## src/rtl/regbank_pkg.sv

```systemverilog
// Shared constants and dump FSM state encoding for the DLX general-purpose register bank.
package regbank_pkg;

    localparam int NB_DATA = 32;
    localparam int NB_REG  = 5;
    localparam int N_REGS  = 2 ** NB_REG;

    typedef enum logic {
        IDLE = 1'b0,
        SEND = 1'b1
    } dump_state_e;

endpackage

```

## src/rtl/regbank_if.sv

```systemverilog
// Register bank bus: WB write triple, ID read ports and the debug dump channel.
interface regbank_if #(
    parameter int NB_DATA = regbank_pkg::NB_DATA,
    parameter int NB_REG  = regbank_pkg::NB_REG
);

    logic               i_enable;
    logic               i_WB_reg_write;
    logic [NB_REG-1:0]  i_WB_selected_reg;
    logic [NB_DATA-1:0] i_WB_selected_data;
    logic [NB_REG-1:0]  i_ID_rs;
    logic [NB_REG-1:0]  i_ID_rt;
    logic [NB_DATA-1:0] o_ID_rs_data;
    logic [NB_DATA-1:0] o_ID_rt_data;
    logic               i_dump_start;
    logic               i_dump_ready;
    logic               o_dump_valid;
    logic [NB_REG-1:0]  o_dump_addr;
    logic [NB_DATA-1:0] o_dump_data;
    logic               o_dump_last;
    logic               o_dump_busy;

    modport master (
        output i_enable, i_WB_reg_write, i_WB_selected_reg, i_WB_selected_data,
        output i_ID_rs, i_ID_rt, i_dump_start, i_dump_ready,
        input  o_ID_rs_data, o_ID_rt_data, o_dump_valid, o_dump_addr,
        input  o_dump_data, o_dump_last, o_dump_busy
    );

    modport slave (
        input  i_enable, i_WB_reg_write, i_WB_selected_reg, i_WB_selected_data,
        input  i_ID_rs, i_ID_rt, i_dump_start, i_dump_ready,
        output o_ID_rs_data, o_ID_rt_data, o_dump_valid, o_dump_addr,
        output o_dump_data, o_dump_last, o_dump_busy
    );

endinterface

```

## src/rtl/regbank_dump_fsm.sv

```systemverilog
// Dump sequencer: walks register indices 0..N_REGS-1 over a valid/ready channel,
// one beat per handshake, and tells the bank when to (re)load the beat data register.
module regbank_dump_fsm #(
    parameter int NB_REG = regbank_pkg::NB_REG
) (
    input  logic              i_clock,
    input  logic              i_reset,
    input  logic              start_i,
    input  logic              ready_i,
    output logic              valid_o,
    output logic              last_o,
    output logic              busy_o,
    output logic [NB_REG-1:0] idx_o,
    output logic              load_o,
    output logic [NB_REG-1:0] load_idx_o
);

    import regbank_pkg::*;

    localparam logic [NB_REG-1:0] LAST_IDX = {NB_REG{1'b1}};

    dump_state_e       state_q;
    logic              valid_q;
    logic              last_q;
    logic              busy_q;
    logic [NB_REG-1:0] idx_q;
    logic              hs;

    assign hs         = valid_q & ready_i;
    assign load_o     = ((state_q == IDLE) & start_i) | ((state_q == SEND) & hs & (idx_q != LAST_IDX));
    assign load_idx_o = (state_q == IDLE) ? '0 : idx_q + 1'b1;

    always_ff @(posedge i_clock or negedge i_reset) begin
        if (!i_reset) begin
            state_q <= IDLE;
            valid_q <= 1'b0;
            last_q  <= 1'b0;
            busy_q  <= 1'b0;
            idx_q   <= '0;
        end else begin
            case (state_q)
                IDLE: begin
                    if (start_i) begin
                        state_q <= SEND;
                        valid_q <= 1'b1;
                        busy_q  <= 1'b1;
                        last_q  <= 1'b0;
                        idx_q   <= '0;
                    end
                end
                SEND: begin
                    if (hs) begin
                        if (idx_q == LAST_IDX) begin
                            state_q <= IDLE;
                            valid_q <= 1'b0;
                            busy_q  <= 1'b0;
                            last_q  <= 1'b0;
                            idx_q   <= '0;
                        end else begin
                            idx_q  <= idx_q + 1'b1;
                            last_q <= (idx_q == LAST_IDX - 1'b1);
                        end
                    end
                end
            endcase
        end
    end

    assign valid_o = valid_q;
    assign last_o  = last_q;
    assign busy_o  = busy_q;
    assign idx_o   = idx_q;

endmodule

```

## src/rtl/register_bank.sv

```systemverilog
// 32-entry DLX GPR file: WB write port, two combinational ID read ports, debug dump stream.
// Define REGBANK_WRITE_BYPASS_EN to make reads write-through on a same-cycle write.
module register_bank #(
    parameter int NB_DATA = regbank_pkg::NB_DATA,
    parameter int NB_REG  = regbank_pkg::NB_REG
) (
    input  logic      i_clock,
    input  logic      i_reset,
    regbank_if.slave  bus
);

    localparam int N_REGS = 2 ** NB_REG;

    import regbank_pkg::*;

    logic [NB_DATA-1:0] regs_q [N_REGS];
    logic [NB_DATA-1:0] dump_data_q;
    logic [NB_DATA-1:0] load_val;
    logic [NB_DATA-1:0] rs_val;
    logic [NB_DATA-1:0] rt_val;
    logic               wr_en;
    logic               load;
    logic [NB_REG-1:0]  load_idx;
    logic [NB_REG-1:0]  dump_idx;

    // Register 0 is hardwired: never written, so it keeps its reset value of zero.
    assign wr_en = bus.i_enable & bus.i_WB_reg_write & (bus.i_WB_selected_reg != '0);

    always_ff @(posedge i_clock or negedge i_reset) begin
        if (!i_reset) begin
            for (int i = 0; i < N_REGS; i++) begin
                regs_q[i] <= '0;
            end
        end else if (wr_en) begin
            regs_q[bus.i_WB_selected_reg] <= bus.i_WB_selected_data;
        end
    end

    always_comb begin
        rs_val = regs_q[bus.i_ID_rs];
        rt_val = regs_q[bus.i_ID_rt];
`ifdef REGBANK_WRITE_BYPASS_EN
        if (wr_en && (bus.i_ID_rs == bus.i_WB_selected_reg)) rs_val = bus.i_WB_selected_data;
        if (wr_en && (bus.i_ID_rt == bus.i_WB_selected_reg)) rt_val = bus.i_WB_selected_data;
`endif
    end

    assign bus.o_ID_rs_data = rs_val;
    assign bus.o_ID_rt_data = rt_val;

    regbank_dump_fsm #(
        .NB_REG (NB_REG)
    ) u_dump_fsm (
        .i_clock    (i_clock),
        .i_reset    (i_reset),
        .start_i    (bus.i_dump_start),
        .ready_i    (bus.i_dump_ready),
        .valid_o    (bus.o_dump_valid),
        .last_o     (bus.o_dump_last),
        .busy_o     (bus.o_dump_busy),
        .idx_o      (dump_idx),
        .load_o     (load),
        .load_idx_o (load_idx)
    );

    // A load coinciding with a write to the same index captures the value being written.
    assign load_val = (wr_en && (bus.i_WB_selected_reg == load_idx)) ? bus.i_WB_selected_data
                                                                      : regs_q[load_idx];

    always_ff @(posedge i_clock or negedge i_reset) begin
        if (!i_reset) begin
            dump_data_q <= '0;
        end else if (load) begin
            dump_data_q <= load_val;
        end
    end

    assign bus.o_dump_addr = dump_idx;
    assign bus.o_dump_data = dump_data_q;

endmodule

```

## src/flat_wrapper.sv

```systemverilog
// flat-port wrapper written by rule: the top's interface ports become plain ports
module register_bank_flat import regbank_pkg::*;
#(
    parameter int NB_DATA = regbank_pkg::NB_DATA,
    parameter int NB_REG  = regbank_pkg::NB_REG
)
  (i_clock, i_reset, bus_i_enable, bus_i_WB_reg_write, bus_i_WB_selected_reg, bus_i_WB_selected_data, bus_i_ID_rs, bus_i_ID_rt, bus_i_dump_start, bus_i_dump_ready, bus_o_ID_rs_data, bus_o_ID_rt_data, bus_o_dump_valid, bus_o_dump_addr, bus_o_dump_data, bus_o_dump_last, bus_o_dump_busy);
  regbank_if #(.NB_DATA(NB_DATA), .NB_REG(NB_REG)) bus_i ();
  input  logic i_clock;
  input  logic i_reset;
  input wire logic [$bits(bus_i.i_enable)-1:0] bus_i_enable;
  input wire logic [$bits(bus_i.i_WB_reg_write)-1:0] bus_i_WB_reg_write;
  input wire logic [$bits(bus_i.i_WB_selected_reg)-1:0] bus_i_WB_selected_reg;
  input wire logic [$bits(bus_i.i_WB_selected_data)-1:0] bus_i_WB_selected_data;
  input wire logic [$bits(bus_i.i_ID_rs)-1:0] bus_i_ID_rs;
  input wire logic [$bits(bus_i.i_ID_rt)-1:0] bus_i_ID_rt;
  input wire logic [$bits(bus_i.i_dump_start)-1:0] bus_i_dump_start;
  input wire logic [$bits(bus_i.i_dump_ready)-1:0] bus_i_dump_ready;
  output wire logic [$bits(bus_i.o_ID_rs_data)-1:0] bus_o_ID_rs_data;
  output wire logic [$bits(bus_i.o_ID_rt_data)-1:0] bus_o_ID_rt_data;
  output wire logic [$bits(bus_i.o_dump_valid)-1:0] bus_o_dump_valid;
  output wire logic [$bits(bus_i.o_dump_addr)-1:0] bus_o_dump_addr;
  output wire logic [$bits(bus_i.o_dump_data)-1:0] bus_o_dump_data;
  output wire logic [$bits(bus_i.o_dump_last)-1:0] bus_o_dump_last;
  output wire logic [$bits(bus_i.o_dump_busy)-1:0] bus_o_dump_busy;
  assign bus_i.i_enable = bus_i_enable;
  assign bus_i.i_WB_reg_write = bus_i_WB_reg_write;
  assign bus_i.i_WB_selected_reg = bus_i_WB_selected_reg;
  assign bus_i.i_WB_selected_data = bus_i_WB_selected_data;
  assign bus_i.i_ID_rs = bus_i_ID_rs;
  assign bus_i.i_ID_rt = bus_i_ID_rt;
  assign bus_i.i_dump_start = bus_i_dump_start;
  assign bus_i.i_dump_ready = bus_i_dump_ready;
  assign bus_o_ID_rs_data = bus_i.o_ID_rs_data;
  assign bus_o_ID_rt_data = bus_i.o_ID_rt_data;
  assign bus_o_dump_valid = bus_i.o_dump_valid;
  assign bus_o_dump_addr = bus_i.o_dump_addr;
  assign bus_o_dump_data = bus_i.o_dump_data;
  assign bus_o_dump_last = bus_i.o_dump_last;
  assign bus_o_dump_busy = bus_i.o_dump_busy;
  register_bank #(.NB_DATA(NB_DATA), .NB_REG(NB_REG)) u_core (.i_clock(i_clock), .i_reset(i_reset), .bus(bus_i));
endmodule
```

## config.mk

```make
export PLATFORM = ihp-sg13g2
export DESIGN_NAME = register_bank_flat
export DESIGN_NICKNAME = d
export VERILOG_FILES = /design/src/rtl/regbank_pkg.sv /design/src/rtl/regbank_if.sv /design/src/rtl/regbank_dump_fsm.sv /design/src/rtl/register_bank.sv /design/src/flat_wrapper.sv
export SDC_FILE = /design/constraint.sdc
export NUM_CORES = 2
export LEC_CHECK = 0
export BUFFER_PORTS_ARGS = -buffer_cell sg13g2_buf_2
export CAP_MARGIN = 20
export CORE_UTILIZATION = 50
export DETAILED_ROUTE_END_ITERATION = 10
export HOLD_SLACK_MARGIN = 0.02
export MAX_ROUTING_LAYER = Metal4
export PLACE_DENSITY = 0.65
export SLEW_MARGIN = 20
export SYNTH_ARGS = -nofsm -noshare
export SYNTH_HDL_FRONTEND = slang
export SYNTH_SLANG_ARGS = --single-unit
```

## constraint.sdc

```tcl
create_clock -name i_clock -period 2.4 [get_ports i_clock]
set_input_delay 0 -clock i_clock [delete_from_list [all_inputs] [get_ports i_clock]]
set_output_delay 0 -clock i_clock [all_outputs]
set_load 0.03 [all_outputs]
```

; Word-level counts from Yosys, hierarchy flattened
; Index checks and enable logic that the tools add are counted.
; W data, S select, Z words.
[totals]
ff_bits = 1064
output_inout_bits = 104
word_cells = 97
[classes]
addsub = 1
n_lt_le_gt_ge = 5
eq_ne = 7
n_mux = 30
n_bitwise = 12
reduce_logical = 5
[op_table]
columns = op, n
row1 = $bwmux W1024, 1
row2 = $bmux W32 S5, 3
row3 = $mux W32, 8
row4 = $demux W32 S5, 1
row5 = $ge A6 B6 Y1 const B, 4
row6 = $not A5 Y6, 4
row7 = $mux W5, 4
row8 = $eq A5 B5 Y1 const B, 2
row9 = $pmux W5 S2, 1
row10 = $mux W1, 9
row11 = $and A1 B1 Y1, 6
row12 = $lt A6 B1 Y1 const B, 1
row13 = $pmux W1 S2, 3
row14 = $add A5 B1 Y5 const B, 1
row15 = $eq A5 B5 Y1, 1
row16 = $ne A5 B5 Y1 const B, 1
row17 = $reduce_bool A5 Y1, 1
row18 = $ne A2 B1 Y1 const B, 2
row19 = $reduce_and A3 Y1, 1
row20 = $logic_and A1 B1 Y1, 2
row21 = $ne A2 B2 Y1 const B, 1
row22 = $reduce_and A2 Y1, 1
row23 = $not A1 Y1, 1
row24 = $or A1 B1 Y1, 1

; Depth between registers and ports, before layout
[depth]
word_depth = 7
mapped_depth = 12
ltp_nobuf = 7

; Modules after synthesis
; Synthesis repeated with hierarchy kept, for this count alone.
[unflattened]
hier_cells = 4536
area_unflattened_um2 = 118413.0
[by_module_without_submodules]
columns = module, instances, cells_each, area_each_um2, seq_area_each_um2
row1 = register_bank, 1, 4484, 117578.4, 50164.5
row2 = regbank_dump_fsm, 1, 52, 834.5, 391.9

; Least setup slack after synthesis
; No wires, ideal clock.
[synth_path]
path_kind = register to register
startpoint = register u_core.u_dump_fsm.idx_q[0], in the netlist u_core.u_dump_fsm.idx_o[0]
endpoint = register u_core.dump_data_q[1], in the netlist u_core.bus.o_dump_data[1]
setup_ns = 0.136
arrival_time_ns = 1.482
slack_ns = 0.782
stages_incl_launch_ff = 13
n_path_buf = 5
period_less_slack_ns = 1.618
path_cell_list = dfrbpq_1 buf_8 and3_2 buf_8 mux2_1 buf_2 nand2_1 nand4_1 a21o_1 buf_4 buf_8 nor3_1 a221oi_1
[synth_via]
elab_chain_len = 7
elab_cells_between_ends = 12
cone_classes = add/sub (1) / eq/ne (2) / mux (5) / bitwise (3) / reduce/logical (1)
[synth_rtl]
columns = item, line_no
row1 = "start, declared", regbank_dump_fsm.sv:26  ; logic [NB_REG-1:0] idx_q;
row2 = "start signal, assigned", regbank_dump_fsm.sv:60  ; idx_q <= idx_q + 1'b1;
row3 = $add A5 B1 Y5, regbank_dump_fsm.sv:31  ; assign load_idx_o = (state_q == IDLE) ? '0 : idx_q + 1'b1;
row4 = $mux W5, regbank_dump_fsm.sv:31
row5 = $not A5 Y6 (implied by the code), register_bank.sv:68  ; : regs_q[load_idx];
row6 = $bmux W32 S5, register_bank.sv:68
row7 = $mux W32 (implied by the code) (2 in a row), register_bank.sv:68
row8 = $mux W32, register_bank.sv:67  ; assign load_val = (wr_en && (bus.i_WB_selected_reg == load_idx)) ? bus.i_WB_selected_data
row9 = "end signal, assigned", register_bank.sv:74  ; dump_data_q <= load_val;
row10 = "end, declared", register_bank.sv:17  ; logic [NB_DATA-1:0] dump_data_q;
; Several ways; a longest one is shown, not always the timed one. The select of a mux whose other input is x is not followed.
; A chain may end at the register's enable or synchronous reset.

; Final worst setup path
[layout_path]
startpoint = register u_core.u_dump_fsm.idx_q[2], in the netlist u_core.u_dump_fsm.idx_o[2]
endpoint = register u_core.dump_data_q[26], in the netlist u_core.bus.o_dump_data[26]
; The elaborated chain is that of the path after synthesis.

==> metrics list <==
- Wire length of the first global-routing pass: 502 mm
- CTS root buf: sg13g2_buf_16
- Post-detailed-placement half-perimeter wirelength: 276 mm
- In this run the cell area measured after placement is 123000 sq um.
- Number of DRC markers after the initial detailed-route iteration: 5335
- Detailed Routing Iterations Pass 1: 6
- Metal4 routed WL: 27.3 mm
- Maxcap violations: 0
- Clock Tree Buf Depth: 4
- Total number of yosys warnings: 1
- Of the cells placed in the final design, the portion with a size suffix greater than 1 is 0.0994.
* Largest delay share family, worst path: buffers and inverters
- Number of H-tree levels: 5
- Post-route DRC: 0
- Highest fanout seen on the critical path: 8
* Tapcells: 0
- RSZ-0062 raised after global routing: no
- Summed over all cells, the static leakage comes to 7.43 uW.
- Type of the tightest min-delay check: primary input to flip-flop
* Vias: 55100
* Die Width: 522 microns
- Clock-pin slew was measured on the worst setup and hold paths at 0.03 ns.
- Relative slew slack: 0.703
- GRT Total Usage: 0.228
- Ys flop type: sg13g2_dfrbpq_1
* Final-report max-slew violation count: 0
- Pins over their fanout limit: 2
- In the final timing run, aggregate negative setup slack is 0 ns.
- The design draws 64700 uW.
- Critical path endpoint category: flip-flop
- Fmax: 0.432 GHz
* Wire length per cell: 55.7 microns
- Std cell rows: 128
- The routed design has 362 mm of wire.
* Power Dens Cells: 490 nW/um^2
- Dividing the detail-routed via count by the number of cells gives 8.49.
- Final antenna-violating net count: 0
- Final RePlAce weighted congestion: 0.684
- Clock share of power: 0.255
- Cell internal power was estimated by the tool at 45600 uW.
- For this design the top-level I/O count stands at 157.
- CP max stage cell: sg13g2_dlygate4sd3_1
- Area growth from synthesis to final layout: 11.5%
- Worst slew pin tran: 0.744 ns
* Share of power burned in combinational logic: 0.301
- Number of placed instances with taps included: 6274
- Path type of the worst setup path: flip-flop to flip-flop
- Die area: 272000 sq um
* Net count after synthesis: 5740
- IR analysis of the VDD net gives a maximum drop of 9180 uV.
- Wire length on Metal2: 159 mm
- Initial cell density of the core: 0.503
- Number of library cell types mapped by synthesis: 34
- Final Instance Count excl. Fillers: 6496
- Buffers added on ports: 156
- For this design the total switching power over the nets is 19100 uW.
- Of the total power, registers draw 0.443.
* Share of the cycle needed by the critical path after routing: 0.964
- Largest stage delay on the critical path: 0.39 ns
* Fraction of the yosys area taken by sequential cells: 0.427
* Post-synth design cell area: 118000 sq um
* CP Launch Type: flip-flop
- Walking the worst path, the cells encountered are and3_2 -> xor2_1 -> a221oi_1 -> nand4_1 -> dlygate4sd3_1 -> a21oi_2 -> nor2_2 -> buf_2 -> a21o_1.
- The via count of the first global-routing pass came to 53900.
- In this run the mean area of a mapped cell was 20.8 sq um.
- Switching share of power: 0.295
* FF+latch count, synth: 1032
* Clk sink count: 1032
- Final hold violation count: 0
* Core Region: 235000 sq um
- Final hold analysis gives a worst-case slack of 0.162 ns.
- The flow ran to the end, but the final reports show violations.
* Die span in y: 522 microns
- The initial antenna violation count came to 1.
- Worst-Skew Late Latency: 0.43 ns
- TritonCTS built the clock tree.
- The checks that failed: max-fanout violations.
* Fin nets: 6545
- Data arrival, critical path: 2.62 ns
- Post-route cell area: 132000 sq um
- Entering global routing, the biggest net connects 17 pins.
- Detail Route Metal3 WL: 175 mm
* Combined buffer and inverter count along the critical path: 2
- Clock skew: 0.0107 ns
- Data required time at the worst endpoint: 2.71 ns
- Synthesis produced a netlist whose cell count is 5687.
- Number of buffers added by the clock tree synthesis step: 178
* Overflow left after global routing: 0
- Count of endpoints failing setup in the final report: 0
* Minimum clock period: 2.31 ns
-- what timing repair did --
item,CTS,global route
setup endpoints to repair,0,3
endpoints found under the hold margin,522,0
hold buffers,38,0
resized for setup,0,3
setup buffers,0,0
-- kinds of logic after synthesis --
kind of cell,Yosys count,synth area share
muxes,1607,0.346
AOI/OAI and AO/OA,1161,0.102
xor gates and xnor gates,6,0.000735
DFF,1032,0.427
buffers and inverters,1031,0.0674
and+or+nand+nor,850,0.0570
-- cell type report --
type | count | area (sq um)
fillers | 11700 | 103000
multi-input cells | 3624 | 59900
flip-flops and latches | 1032 | 50600
repair buffers | 1383 | 12000
clock buffers | 179 | 8120
inverters | 273 | 1490
diodes | 5 | 27.2
-- cells in the final DEF, fill, tap and decap left out, drive strengths merged, types with 5 or more instances in the layout --
cell type,netlist,routed
o21ai,500,500
antennanp,0,5
or2,36,36
dfrbpq,1032,1032
a221oi,150,150
dlygate4sd3,0,38
a21oi,169,169
nor3,38,38
nand3,46,46
a21o,56,56
and2,7,7
a22oi,286,286
mux4,593,593
buf,758,1524
nor2b,47,47
nand2,446,446
mux2,1014,1014
inv,273,273
nand2b,91,91
nor2,119,119
-- layer usage --
layer	up-vias	share of wire	GRT usage
Metal2	27800	0.44	0.368
Metal1	24200	-	-
Metal3	3204	0.49	0.289
Metal4	0	0.076	0.0122
Metal5	-	0	-
-- synth_stat cells (all sizes together), types with 38 or more instances --
master / count / area share
dfrbpq: 1032 / 0.43
mux2: 1014 / 0.16
buf: 758 / 0.055
mux4: 593 / 0.19
o21ai: 500 / 0.038
nand2: 446 / 0.027
a22oi: 286 / 0.026
inv: 273 / 0.013
a21oi: 169 / 0.013
a221oi: 150 / 0.018
nor2: 119 / 0.0073
nand2b: 91 / 0.0070
a21o: 56 / 0.0060
nor2b: 47 / 0.0036
nand3: 46 / 0.0035
nor3: 38 / 0.0029
-- stage by stage --
stage | utilization | setup slack (ns)
after floorplan | - | 0.782
after global placement | 0.524 | 0.227
after detailed placement | 0.524 | 0.204
after CTS | 0.561 | 0.178
after global routing | 0.561 | 0.0398
final | 0.561 | 0.0855
-- flip-flops by register name, indices dropped and copies added, names as in the netlist --
register,cells
u_core.bus.o_dump_data,32
u_core.regs_q,992
u_core.u_dump_fsm.busy_o,1
u_core.u_dump_fsm.idx_o,5
u_core.u_dump_fsm.last_o,1
u_core.u_dump_fsm.state_q,1
-- worst register-to-register path, stage delays in order, from the launching register on --
cell and delay (ns):
sg13g2_dfrbpq_1 0.24, sg13g2_and3_2 0.21, sg13g2_xor2_1 0.23, sg13g2_a221oi_1 0.13, sg13g2_nand4_1 0.08, sg13g2_dlygate4sd3_1 0.39
sg13g2_a21oi_2 0.07, sg13g2_nor2_2 0.38, sg13g2_buf_2 0.29, sg13g2_a21o_1 0.15
-- final timing paths --
check                                                 from                         end  slack (ns)  cells after the start
worst max register to register  u_core.u_dump_fsm.idx_o[2]  u_core.bus.o_dump_data[26]        0.09                      9
worst min-delay path             bus_i_WB_selected_data[3]          u_core.regs_q[643]        0.16                      4
worst min register to register    u_core.u_dump_fsm.last_o    u_core.u_dump_fsm.last_o        0.31                      1
worst max-delay path            u_core.u_dump_fsm.idx_o[2]  u_core.bus.o_dump_data[26]        0.09                      9
min in group asynchronous                          i_reset          u_core.regs_q[207]        0.40                      2
max in group asynchronous                          i_reset            u_core.regs_q[3]        1.10                      6
-- power by group through the flow --
stage | Clock (uW) | Sequential, uW | Combinational (uW)
2_1_floorplan | 0 | 28000 | 12500
3_3_place_gp | 0 | 28700 | 18600
3_5_place_dp | 0 | 28700 | 18700
4_1_cts | 16300 | 28600 | 18900
5_1_grt | 17000 | 28900 | 20400
6_report | 16500 | 28700 | 19500
(Power assumes the default switching activity.)
